--- config.mk ---
export PLATFORM = asap7
export DESIGN_NAME = product_accumulator_8
export DESIGN_NICKNAME = d
export VERILOG_FILES = /design/src/rtl/product_accumulator_8.sv
export SDC_FILE = /design/constraint.sdc
export NUM_CORES = 1
export LEC_CHECK = 0
export ABC_AREA = 1
export BUFFER_PORTS_ARGS = -buffer_cell BUFx2_ASAP7_75t_R
export CAP_MARGIN = 20
export CORE_ASPECT_RATIO = 0.6
export CORE_MARGIN = 1.5
export CORE_UTILIZATION = 30
export CORNER = TC
export DETAILED_ROUTE_END_ITERATION = 16
export PLACE_DENSITY_LB_ADDON = 0.1
export SYNTH_ARGS = -nofsm -noshare
export SYNTH_HDL_FRONTEND = slang
export SYNTH_SLANG_ARGS = --single-unit
export TNS_END_PERCENT = 1
--- constraint.sdc ---
# times in ps, capacitances in fF
create_clock -name clk -period 380 [get_ports clk]
set_clock_uncertainty 10 [all_clocks]
set_input_delay 19 -clock clk [delete_from_list [all_inputs] [get_ports clk]]
set_output_delay 19 -clock clk [all_outputs]
set_load 1 [all_outputs]
--- src/rtl/product_accumulator_8.sv ---
// Accumulates a programmed-length burst of 8-bit products into one ACC_W-bit sum.
// The sum is presented on a valid/ready output and held until the consumer accepts it.
module product_accumulator_8 #(
    parameter int unsigned ACC_W = 16,
    parameter int unsigned CNT_W = 8
) (
    input  logic             clk,
    input  logic             srst,
    input  logic             start,
    input  logic [CNT_W-1:0] len,
    input  logic             prod_valid,
    output logic             prod_ready,
    input  logic [7:0]       prod,
    output logic             busy,
    output logic             sum_valid,
    input  logic             sum_ready,
    output logic [ACC_W-1:0] sum,
    output logic             sum_ovf
);

    localparam logic [1:0] S_IDLE  = 2'd0;
    localparam logic [1:0] S_ACCUM = 2'd1;
    localparam logic [1:0] S_DONE  = 2'd2;

    logic [1:0]       r_state;
    logic [1:0]       w_state_nxt;
    logic [ACC_W-1:0] r_acc;
    logic [CNT_W-1:0] r_rem;
    logic [ACC_W-1:0] r_sum;
    logic             r_sum_ovf;
    logic             r_prod_ready;
    logic             r_busy;
    logic             r_sum_valid;
    logic             w_hs;
    logic             w_last;
    logic [ACC_W:0]   w_add;

    // r_prod_ready is high exactly in ACCUM, so it doubles as the state qualifier
    assign w_hs   = prod_valid & r_prod_ready;
    assign w_last = (r_rem == CNT_W'(1));
    assign w_add  = {1'b0, r_acc} + (ACC_W+1)'(prod);

    // Next-state decode
    always_comb begin
        w_state_nxt = r_state;
        case (r_state)
            S_IDLE: begin
                if (start) begin
                    w_state_nxt = (len != '0) ? S_ACCUM : S_DONE;
                end
            end
            S_ACCUM: begin
                if (w_hs && w_last) begin
                    w_state_nxt = S_DONE;
                end
            end
            S_DONE: begin
                if (sum_ready) begin
                    w_state_nxt = S_IDLE;
                end
            end
            default: w_state_nxt = S_IDLE;
        endcase
    end

    // State register with handshake flags registered from the next state
    always_ff @(posedge clk) begin
        if (srst) begin
            r_state      <= S_IDLE;
            r_prod_ready <= 1'b0;
            r_busy       <= 1'b0;
            r_sum_valid  <= 1'b0;
        end else begin
            r_state      <= w_state_nxt;
            r_prod_ready <= (w_state_nxt == S_ACCUM);
            r_busy       <= (w_state_nxt != S_IDLE);
            r_sum_valid  <= (w_state_nxt == S_DONE);
        end
    end

    // Accumulator, remaining counter and result registers
    always_ff @(posedge clk) begin
        if (srst) begin
            r_acc     <= '0;
            r_rem     <= '0;
            r_sum     <= '0;
            r_sum_ovf <= 1'b0;
        end else begin
            case (r_state)
                S_IDLE: begin
                    if (start) begin
                        r_sum_ovf <= 1'b0;
                        if (len != '0) begin
                            r_acc <= '0;
                            r_rem <= len;
                        end else begin
                            r_sum <= '0;
                        end
                    end
                end
                S_ACCUM: begin
                    if (w_hs) begin
                        r_acc     <= w_add[ACC_W-1:0];
                        r_sum_ovf <= r_sum_ovf | w_add[ACC_W];
                        r_rem     <= r_rem - CNT_W'(1);
                        if (w_last) begin
                            r_sum <= w_add[ACC_W-1:0];
                        end
                    end
                end
                default: ;
            endcase
        end
    end

    assign prod_ready = r_prod_ready;
    assign busy       = r_busy;
    assign sum_valid  = r_sum_valid;
    assign sum        = r_sum;
    assign sum_ovf    = r_sum_ovf;

endmodule

==> results.py, run 1 <==
metrics = {
    "status": {
        "status": "complete, no violations",
    },
    "sta": {
        "slew_violations": 0,
        "min_period_over_period_pct": 87.7,
        "setup_viol": 0,
        "final-hold-violation-count": 0,
        "slew_headroom_pct": 65.1,
        "max_freq_ghz": 3.00,
        "period_minus_slack_ps": 333,
        "fin_setup_tns_ps": 0,
        "setup_slack_ps": 46.7,
        "worst_pin_slew_ps": 112,
        "rsz0062_at_grt": "no",
    },
    "logic_synthesis": {
        "ys_seq_area_share_pct": 30.4,
        "synth_area_leaders": "DFFHQNx1, AOI21x1, OAI21x1",
        "synth_fp_nets": 382,
        "synthCells": 360,
        "synth_largest_area_cell": "DFFHQNx1",
        "syn-cell-area_sq_um": 42.2,
        "ys_warn_count": 1,
        "synth.top_cell.area_share_pct": 30.4,
        "ys_ff_latch": 44,
        "syn_avg_cell_area_sq_um": 0.117,
        "ys_types": 30,
        "synth_ff_type": "DFFHQNx1",
        "async_flop_share_pct": 0,
    },
    "critical_path": {
        "cpMaxStageDelayCell": "DFFHQNx1",
        "path_class": "flop to flop",
        "path_cells": "AND2x2 -> NAND2x1 -> OA21x2 -> AOI21x1 -> BUFx3 -> OA21x2 -> OAI21x1 -> AOI21x1 -> BUFx2",
        "startpoint_type": "flop",
        "rr_startpoint": "sum_valid$_SDFF_PP0_",
        "arrival_ps": 373,
        "crit_fanout": 25,
        "cp-end-kind": "flop",
        "r2r-end": "r_rem[1]$_SDFFE_PP0P_",
        "r2r_cells": 9,
        "r2r_setup_slack_ps": 47,
        "cpPeakStageDelay_ps": 76,
        "crit_required_ps": 420,
    },
    "pwr": {
        "cellPowerDensity_nw_per_um2": 8120,
        "p_sw_w": 0.000133,
        "p_seq_share_pct": 42.0,
        "vdd_drop_max_uv": 1830,
        "p_int_w": 0.000264,
        "swShare_pct": 33.5,
        "clkPwrFrac_pct": 26.4,
        "leakagePower_nw": 39.7,
        "power_w": 0.000397,
        "combPwrFrac_pct": 31.6,
    },
    "routing": {
        "via_count": 3106,
        "drt_wl_total_um": 898,
        "viasPerCell": 6.44,
        "drc": 0,
        "ant_nets": 0,
        "drt-pass1-iter-count": 2,
        "wl_per_cell_um": 1.86,
        "dr.first_iter.drc_count": 12,
    },
    "cells_and_area": {
        "diodes": 0,
        "syn_to_final_growth_pct": 15.8,
        "utilization_pct": 35.9,
        "drive_above_1_share_pct": 27.4,
        "nets": 437,
        "stdcell_count": 482,
    },
    "hold_path": {
        "min_path_cells": 4,
        "holdPathEnd": "sum_valid$_SDFF_PP0_",
        "min-delay-start": "sum_ready",
        "min_path_type": "input port to flop",
    },
    "global_routing": {
        "grt.total_usage_pct": 5.06,
        "grt_first_pass_wirelength_mm": 1.46,
        "first_global_vias": 2984,
        "overflow": 0,
        "grt_max_degree": 26,
    },
    "clock_tree": {
        "root_buffer": "BUFx4",
        "cts_tree": "done",
        "postCtsSetupRepairBufs": 0,
        "clock_latency_ps": 58,
        "h-tree-depth": 2,
        "clk_path_buf_depth": 2,
        "numCtsBuffers": 5,
        "cts_sinks": 44,
        "path_clk_slew_ps": 27,
    },
    "die": {
        "pin_count": 41,
        "start_util_pct": 31.0,
        "die_w_um": 18.3,
        "rows": 33,
        "fp.dieArea_sq_um": 223,
        "core_area_sq_um": 136,
        "die_h_um": 12.2,
    },
    "placement": {
        "gp_congestion": 0.537,
        "io_buffers": 40,
        "dpl_worst_slack_ps": 58.2,
        "place_inst": 458,
        "dp_hpwl_um": 700,
    },
    "flow_run": {
        "cap_violations": 0,
    },
}
## per-layer routing
| layer | GRT usage [%] | wire length, um | up-vias |
|---|---|---|---|
| M1 | - | - | 1283 |
| M2 | 13.4 | 465 | 1686 |
| M3 | 8.30 | 351 | 107 |
| M4 | 1.80 | 52 | 30 |
| M5 | 1.26 | 29 | 0 |
| M6 | 0 | 0 | 0 |
| M7 | 0 | 0 | - |
## sequential cells by signal (all words and copies together), names as in the netlist
signal,count
busy,1
r_acc,16
r_rem,8
r_state,1
sum,16
sum_ovf,1
sum_valid,1
## metrics by stage
step / hold WS, ps / instance area [sq um]
after detailed placement: 37.4 / 46.6
after floorplan: 17.1 / 42.2
after global placement: 37.0 / 46.6
final: 2.43 / 48.9
after global routing: 1.30 / 48.9
after CTS: 0.537 / 48.9
## cell usage after synthesis (2+ instances only)
cell type	count
AND2x2	11
AND3x1	7
AND4x1	4
AO21x1	24
AOI21x1	51
AOI22x1	2
BUFx2	13
DFFHQNx1	44
INVx1	56
INVx2	3
NAND2x1	36
NOR2x1	25
OA21x2	12
OAI21x1	42
OR2x2	2
OR3x1	3
OR4x1	3
XNOR2x2	4
XOR2x2	7
## area by class of cell
cell class                      count  area [sq um]
Fill cell                         727          87.3
Multi-Input combinational cell    241          25.5
Sequential cell                    44          12.8
Timing Repair Buffer               63          4.75
Inverter                           60          2.70
Tap cell                           66          1.92
Clock buffer                        8          1.14
## worst max-delay path, delay by kind of cell (launching register included)
family	cells	cell delay, ps
AOI/OAI and AO/OA	5	105
buffers and inverters	2	74
DFF	1	76
and+or+nand+nor	2	52
## cells by family after synthesis
logic type      Yosys count  synth area share, %
buf+inv                  75                 9.12
xor+xnor                 11                 4.18
fa+ha+maj                 1                0.483
flops                    44                 30.4
simple gates             93                 19.7
compound gates          136                 36.1
## placed cells by master, fill, tap and decap left out, drive strengths merged, types with 2 or more instances in the layout
cell    synthesis  final
AND2           11     11
AND3            7      7
AND4            4      4
AO21           24     24
AOI21          51     51
AOI22           2      2
BUF            15     71
DFFHQN         44     44
INV            60     60
NAND2          36     36
NOR2           26     26
OA21           12     12
OAI21          42     42
OR2             2      2
OR3             3      3
OR4             3      3
XNOR2           4      4
XOR2            7      7
## power by group through the flow
stage | registers [W] | clock network [W] | logic [W]
5_1_grt | 0.000168 | 0.000111 | 0.000133
2_1_floorplan | 0.000170 | 0 | 0.000104
3_5_place_dp | 0.000173 | 0 | 0.000123
4_1_cts | 0.000167 | 0.000108 | 0.000127
3_3_place_gp | 0.000173 | 0 | 0.000123
6_report | 0.000167 | 0.000105 | 0.000125
## worst max path at each step
stage | startpoint | endpoint
finish | sum_valid$_SDFF_PP0_ | r_rem[1]$_SDFFE_PP0P_
global route | sum_valid$_SDFF_PP0_ | r_rem[1]$_SDFFE_PP0P_
CTS | sum_valid$_SDFF_PP0_ | r_rem[1]$_SDFFE_PP0P_
detailed placement | sum_valid$_SDFF_PP0_ | r_rem[6]$_SDFFE_PP0P_
global placement | r_acc[0]$_SDFFE_PP0P_ | sum[9]$_SDFFE_PP0P_
floorplan | sum_valid$_SDFF_PP0_ | sum[10]$_SDFFE_PP0P_
## timing repair
item | CTS | global route
hold buffers | 16 | 0
gates resized for setup | 0 | 0
hold endpoints to repair | 10 | 0
Power figures use the tool's default switching activity.
==> run 2, diff against run 1 <==
- clock period: 380 -> 330 ps (I/O delays scaled with it)
==> run 2 against run 1 <==
Net effect:
- via count decreased by 1.3%
- register-to-register slack got worse by 26 ps
- design area increased by 0.51%
- largest cell class unchanged
- highest routed layer unchanged
==> results.py, run 2 (synthesis results as in run 1) <==
metrics = {
    "critical_path": {
        "cp-end-kind": "flop",
        "crit_fanout": 25,
        "path_class": "flop to flop",
        "path_cells": "AND2x2 -> NAND2x1 -> OA21x2 -> AOI21x1 -> BUFx6f -> OA21x2 -> OAI21x1 -> AOI21x1 -> BUFx2",
        "r2r-end": "r_rem[1]$_SDFFE_PP0P_",
        "r2r_cells": 9,
        "arrival_ps": 348,
        "crit_required_ps": 369,
        "rr_startpoint": "sum_valid$_SDFF_PP0_",
        "r2r_setup_slack_ps": 21,
        "startpoint_type": "flop",
        "cpMaxStageDelayCell": "DFFHQNx1",
        "cpPeakStageDelay_ps": 74,
    },
    "cells_and_area": {
        "utilization_pct": 36.1,
        "layout_commonest_cell": "BUFx2",
        "fin_area_sq_um": 49.1,
        "diodes": 0,
        "stdcell_count": 487,
        "drive_above_1_share_pct": 28.3,
        "nets": 442,
        "syn_to_final_growth_pct": 16.4,
        "final_cell_mix": "BUFx2, INVx1, AOI21x1",
    },
    "die": {
        "rows": 33,
        "die_w_um": 18.3,
        "start_util_pct": 31.0,
        "fp.dieArea_sq_um": 223,
        "die_h_um": 12.2,
        "pin_count": 41,
        "core_area_sq_um": 136,
    },
    "pwr": {
        "cellPowerDensity_nw_per_um2": 8910,
        "vdd_drop_max_uv": 2050,
        "p_seq_share_pct": 43.8,
        "leakagePower_nw": 40.1,
        "p_sw_w": 0.000153,
        "p_int_w": 0.000284,
        "clkPwrFrac_pct": 22.6,
        "swShare_pct": 35.0,
        "combPwrFrac_pct": 33.6,
    },
    "sta": {
        "min_period_over_period_pct": 93.7,
        "fin_setup_tns_ps": 0,
        "setup_viol": 0,
        "worst_pin_slew_ps": 108,
        "final-hold-violation-count": 0,
        "slew_violations": 0,
        "slew_headroom_pct": 66.4,
        "rsz0062_at_grt": "no",
        "period_minus_slack_ps": 309,
        "holdWs_ps": 1.65,
        "max_freq_ghz": 3.24,
    },
    "routing": {
        "drc": 0,
        "dr_wl_m4_um": 47,
        "m2_length_um": 480,
        "dr_wl_m3_um": 339,
        "via_count": 3065,
        "viasPerCell": 6.29,
        "ant_nets": 0,
        "drt_wl_total_um": 900,
        "dr.first_iter.drc_count": 54,
        "wl_per_cell_um": 1.85,
        "drt-pass1-iter-count": 2,
    },
    "hold_path": {
        "min-delay-start": "len[7]",
        "min_path_type": "input port to flop",
        "min_path_cells": 5,
        "holdPathEnd": "r_rem[7]$_SDFFE_PP0P_",
    },
    "global_routing": {
        "overflow": 0,
        "m4_usage_pct": 1.54,
        "busiest_layer": "M2",
        "grtUsagem3_pct": 7.81,
        "grt_first_pass_wirelength_mm": 1.44,
        "grt.total_usage_pct": 5.00,
        "first_global_vias": 2879,
        "grt_use_m2_pct": 13.7,
        "grt_max_degree": 26,
    },
    "placement": {
        "place_inst": 461,
        "placed_area_sq_um": 47.0,
        "gp_congestion": 0.550,
        "io_buffers": 40,
        "dp_hpwl_um": 690,
    },
    "status": {
        "status": "complete, no violations",
    },
    "clock_tree": {
        "cts_tree": "done",
        "holdBufCountCts": 18,
        "h-tree-depth": 2,
        "clock_latency_ps": 58,
        "root_buffer": "BUFx4",
        "cts_resized": 0,
        "cts_sinks": 44,
        "numCtsBuffers": 5,
        "clk_path_buf_depth": 2,
        "postCtsSetupRepairBufs": 0,
        "path_clk_slew_ps": 26,
    },
    "flow_run": {
        "cap_violations": 0,
    },
}
## run 2: cell types whose count changed in the layout (fill, tap and decap cells not counted)
cell    change
BUFx2       +2
BUFx6f      +2
BUFx10      +1
BUFx24      -1
BUFx3       +1
BUFx4f      -1
INVx3       +1
## run 2: how the worst max path moves through the flow
| stage | from | end | slack (ps) | depth (start not counted) |
|---|---|---|---|---|
| after global routing | sum_valid$_SDFF_PP0_ | sum[6]$_SDFFE_PP0P_ | 8 | 9 |
| after global placement | r_acc[0]$_SDFFE_PP0P_ | r_acc[9]$_SDFFE_PP0P_ | 23 | 10 |
| after floorplan | sum_valid$_SDFF_PP0_ | sum[10]$_SDFFE_PP0P_ | 29 | 10 |
| final | sum_valid$_SDFF_PP0_ | r_rem[1]$_SDFFE_PP0P_ | 21 | 9 |
| after CTS | sum_valid$_SDFF_PP0_ | r_rem[1]$_SDFFE_PP0P_ | 22 | 9 |
| after detailed placement | sum_valid$_SDFF_PP0_ | sum[4]$_SDFFE_PP0P_ | 23 | 9 |
## run 2: layout make-up
cell class,count,area (sq um)
fill,695,87.0
multi-input combinational,241,25.5
sequential,44,12.8
inverter,60,2.70
tap,66,1.92
clock buffer,7,0.787
clock inverter,1,0.0729
timing repair buffer,68,5.28
## run 2: layer usage
| layer | part of all wire (%) | vias up |
|---|---|---|
| M4 | 5.2 | 34 |
| M6 | 0 | 0 |
| M7 | 0 | - |
| M5 | 3.7 | 0 |
| M1 | - | 1294 |
| M3 | 38 | 106 |
| M2 | 53 | 1631 |
## run 2: power by group through the flow
| stage | Clock (W) | Combinational (W) | Sequential (W) |
|---|---|---|---|
| 6_report | 0.0000989 | 0.000147 | 0.000192 |
| 3_5_place_dp | 0 | 0.000144 | 0.000198 |
| 5_1_grt | 0.000108 | 0.000156 | 0.000193 |
| 2_1_floorplan | 0 | 0.000120 | 0.000196 |
| 4_1_cts | 0.000102 | 0.000148 | 0.000192 |
| 3_3_place_gp | 0 | 0.000144 | 0.000199 |
## run 2: critical path: cells and delay by family, from the launching register on
| family | cells | cell delay [ps] |
|---|---|---|
| flops | 1 | 74 |
| compound gates | 5 | 100 |
| simple gates | 2 | 51 |
| buf+inv | 2 | 60 |
## run 2: metrics by stage
step / setup WS (ps) / total power [W]
5_1_grt: 7.93 / 0.000456
3_5_place_dp: 23.4 / 0.000342
2_1_floorplan: 28.8 / 0.000316
4_1_cts: 21.9 / 0.000442
3_3_place_gp: 22.9 / 0.000342
6_report: 20.9 / 0.000438
==> run 3, diff against run 2 <==
- CAP_MARGIN: 20 -> unset
- HOLD_SLACK_MARGIN: unset -> 2.0
==> run 3 against run 2 <==
Net effect:
- non-clock buffer count rose by 5
- first-iteration DRC count grew 13%
- die area is the same
- sequential power about the same
- global-route usage about the same
- clock power is essentially flat
- register-to-register slack worse by 12 ps
- design area rose by 0.89%
- core utilization up 0.32 points
==> results.py, run 3 (synthesis results as in run 1) <==
metrics = {
    "die": {
        "fp.dieArea_sq_um": 223,
        "rows": 33,
        "core_area_sq_um": 136,
        "pin_count": 41,
        "start_util_pct": 31.0,
        "die_w_um": 18.3,
        "die_h_um": 12.2,
    },
    "clock_tree": {
        "clk_path_buf_depth": 2,
        "root_buffer": "BUFx4",
        "clock_latency_ps": 58,
        "path_clk_slew_ps": 27,
        "h-tree-depth": 2,
        "cts_sinks": 44,
        "numCtsBuffers": 5,
        "cts_tree": "done",
    },
    "global_routing": {
        "grt_first_pass_wirelength_mm": 1.44,
        "grtUsagem3_pct": 7.82,
        "grt.total_usage_pct": 5.00,
        "overflow": 0,
        "busiest_layer": "M2",
        "grt_use_m2_pct": 13.7,
        "grt_max_degree": 26,
        "m4_usage_pct": 1.54,
        "first_global_vias": 2882,
    },
    "placement": {
        "place_inst": 461,
        "dp_hpwl_um": 690,
        "gp_congestion": 0.550,
        "placed_area_sq_um": 47.0,
        "io_buffers": 40,
    },
    "routing": {
        "wl_per_cell_um": 1.84,
        "viasPerCell": 6.32,
        "ant_nets": 0,
        "drc": 0,
        "drt_wl_total_um": 904,
        "dr.first_iter.drc_count": 61,
        "via_count": 3111,
        "drt-pass1-iter-count": 2,
    },
    "critical_path": {
        "rr_startpoint": "sum_valid$_SDFF_PP0_",
        "startpoint": "sum_valid$_SDFF_PP0_",
        "crit_fanout": 25,
        "path_class": "flop to flop",
        "arrival_ps": 360,
        "r2r_setup_slack_ps": 9,
        "crit_required_ps": 368,
        "startpoint_type": "flop",
        "cp-end-kind": "flop",
    },
    "cells_and_area": {
        "seq_area_sq_um": 12.8,
        "final_cell_mix": "BUFx2, INVx1, AOI21x1",
        "drive_above_1_share_pct": 29.1,
        "syn_to_final_growth_pct": 17.4,
        "diodes": 0,
        "fin_area_sq_um": 49.6,
        "stdcell_count": 492,
        "n_fill_cell": 695,
        "nets": 447,
        "multi_input_area_sq_um": 25.5,
        "layout_commonest_cell": "BUFx2",
    },
    "flow_run": {
        "cap_violations": 0,
    },
    "sta": {
        "slew_violations": 0,
        "slew_headroom_pct": 66.7,
        "final-hold-violation-count": 0,
        "min_period_over_period_pct": 97.4,
        "period_minus_slack_ps": 321,
        "setup_viol": 0,
        "worst_pin_slew_ps": 107,
        "max_freq_ghz": 3.11,
    },
    "hold_path": {
        "min-delay-start": "len[5]",
        "min_path_type": "input port to flop",
    },
    "pwr": {
        "power_w": 0.000439,
        "vdd_drop_max_uv": 2040,
        "cellPowerDensity_nw_per_um2": 8860,
        "leakagePower_nw": 40.7,
    },
    "status": {
        "status": "complete, no violations",
    },
}
-- run 3: cell types whose count changed in the layout (fill, tap and decap cells not counted), sizes merged --
cell and delta:
BUF +5
-- run 3: metrics by stage --
step / TNS (ps) / hold WS, ps / utilization [%] / worst slack (ps)
3_5_place_dp: 0 / 35.3 / 34.5 / 23.4
4_1_cts: 0 / 2.36 / 36.2 / 4.26
5_1_grt: -0.779 / 3.76 / 36.4 / -0.779
3_3_place_gp: 0 / 34.7 / 34.5 / 22.9
2_1_floorplan: 0 / 14.6 / - / 28.8
6_report: 0 / 5.43 / 36.4 / 8.72
-- run 3: cell type report --
cell class | count | share of cell area, %
Timing Repair Buffer | 73 | 11.5
Clock inverter | 1 | 0.147
Inverter | 60 | 5.44
Tap cell | 66 | 3.88
Clock buffer | 7 | 1.59
Sequential cell | 44 | 25.9
Multi-Input combinational cell | 241 | 51.5
-- run 3: path summary, 6_finish.rpt --
path	end	depth (start not counted)
max	r_rem[1]$_SDFFE_PP0P_	10
min reg2reg	sum[2]$_SDFFE_PP0P_	1
max reg2reg	r_rem[1]$_SDFFE_PP0P_	10
min	r_rem[5]$_SDFFE_PP0P_	6
-- run 3: worst max-delay path, stage by stage (launching register included) --
cell      delay (ps)
DFFHQNx1          73
AND2x2            33
NAND2x1           17
OA21x2            25
AOI21x1           18
BUFx10            35
OA21x2            29
OAI21x1           10
BUFx2             22
AOI21x1           11
BUFx2             22
-- run 3: timing repair --
item | in CTS | in global routing
gates resized for setup | 0 | 1
endpoints found under the setup margin | 0 | 1
endpoints found under the hold margin | 13 | 1
setup buffers | 0 | 1
hold buffers | 21 | 1
-- run 3: metal layers --
| layer | part of all wire, % | vias to the layer above | wire (um) |
|---|---|---|---|
| M5 | 3.7 | 0 | 33 |
| M4 | 5.1 | 34 | 46 |
| M1 | - | 1303 | - |
| M2 | 53 | 1669 | 481 |
| M6 | 0 | 0 | 0 |
| M3 | 38 | 105 | 342 |
| M7 | 0 | - | 0 |
-- run 3: power by group --
group          switching [W]  internal [W]   total, W
logic              0.0000863     0.0000628   0.000149
clock network      0.0000542     0.0000444  0.0000986
registers          0.0000129      0.000179   0.000192
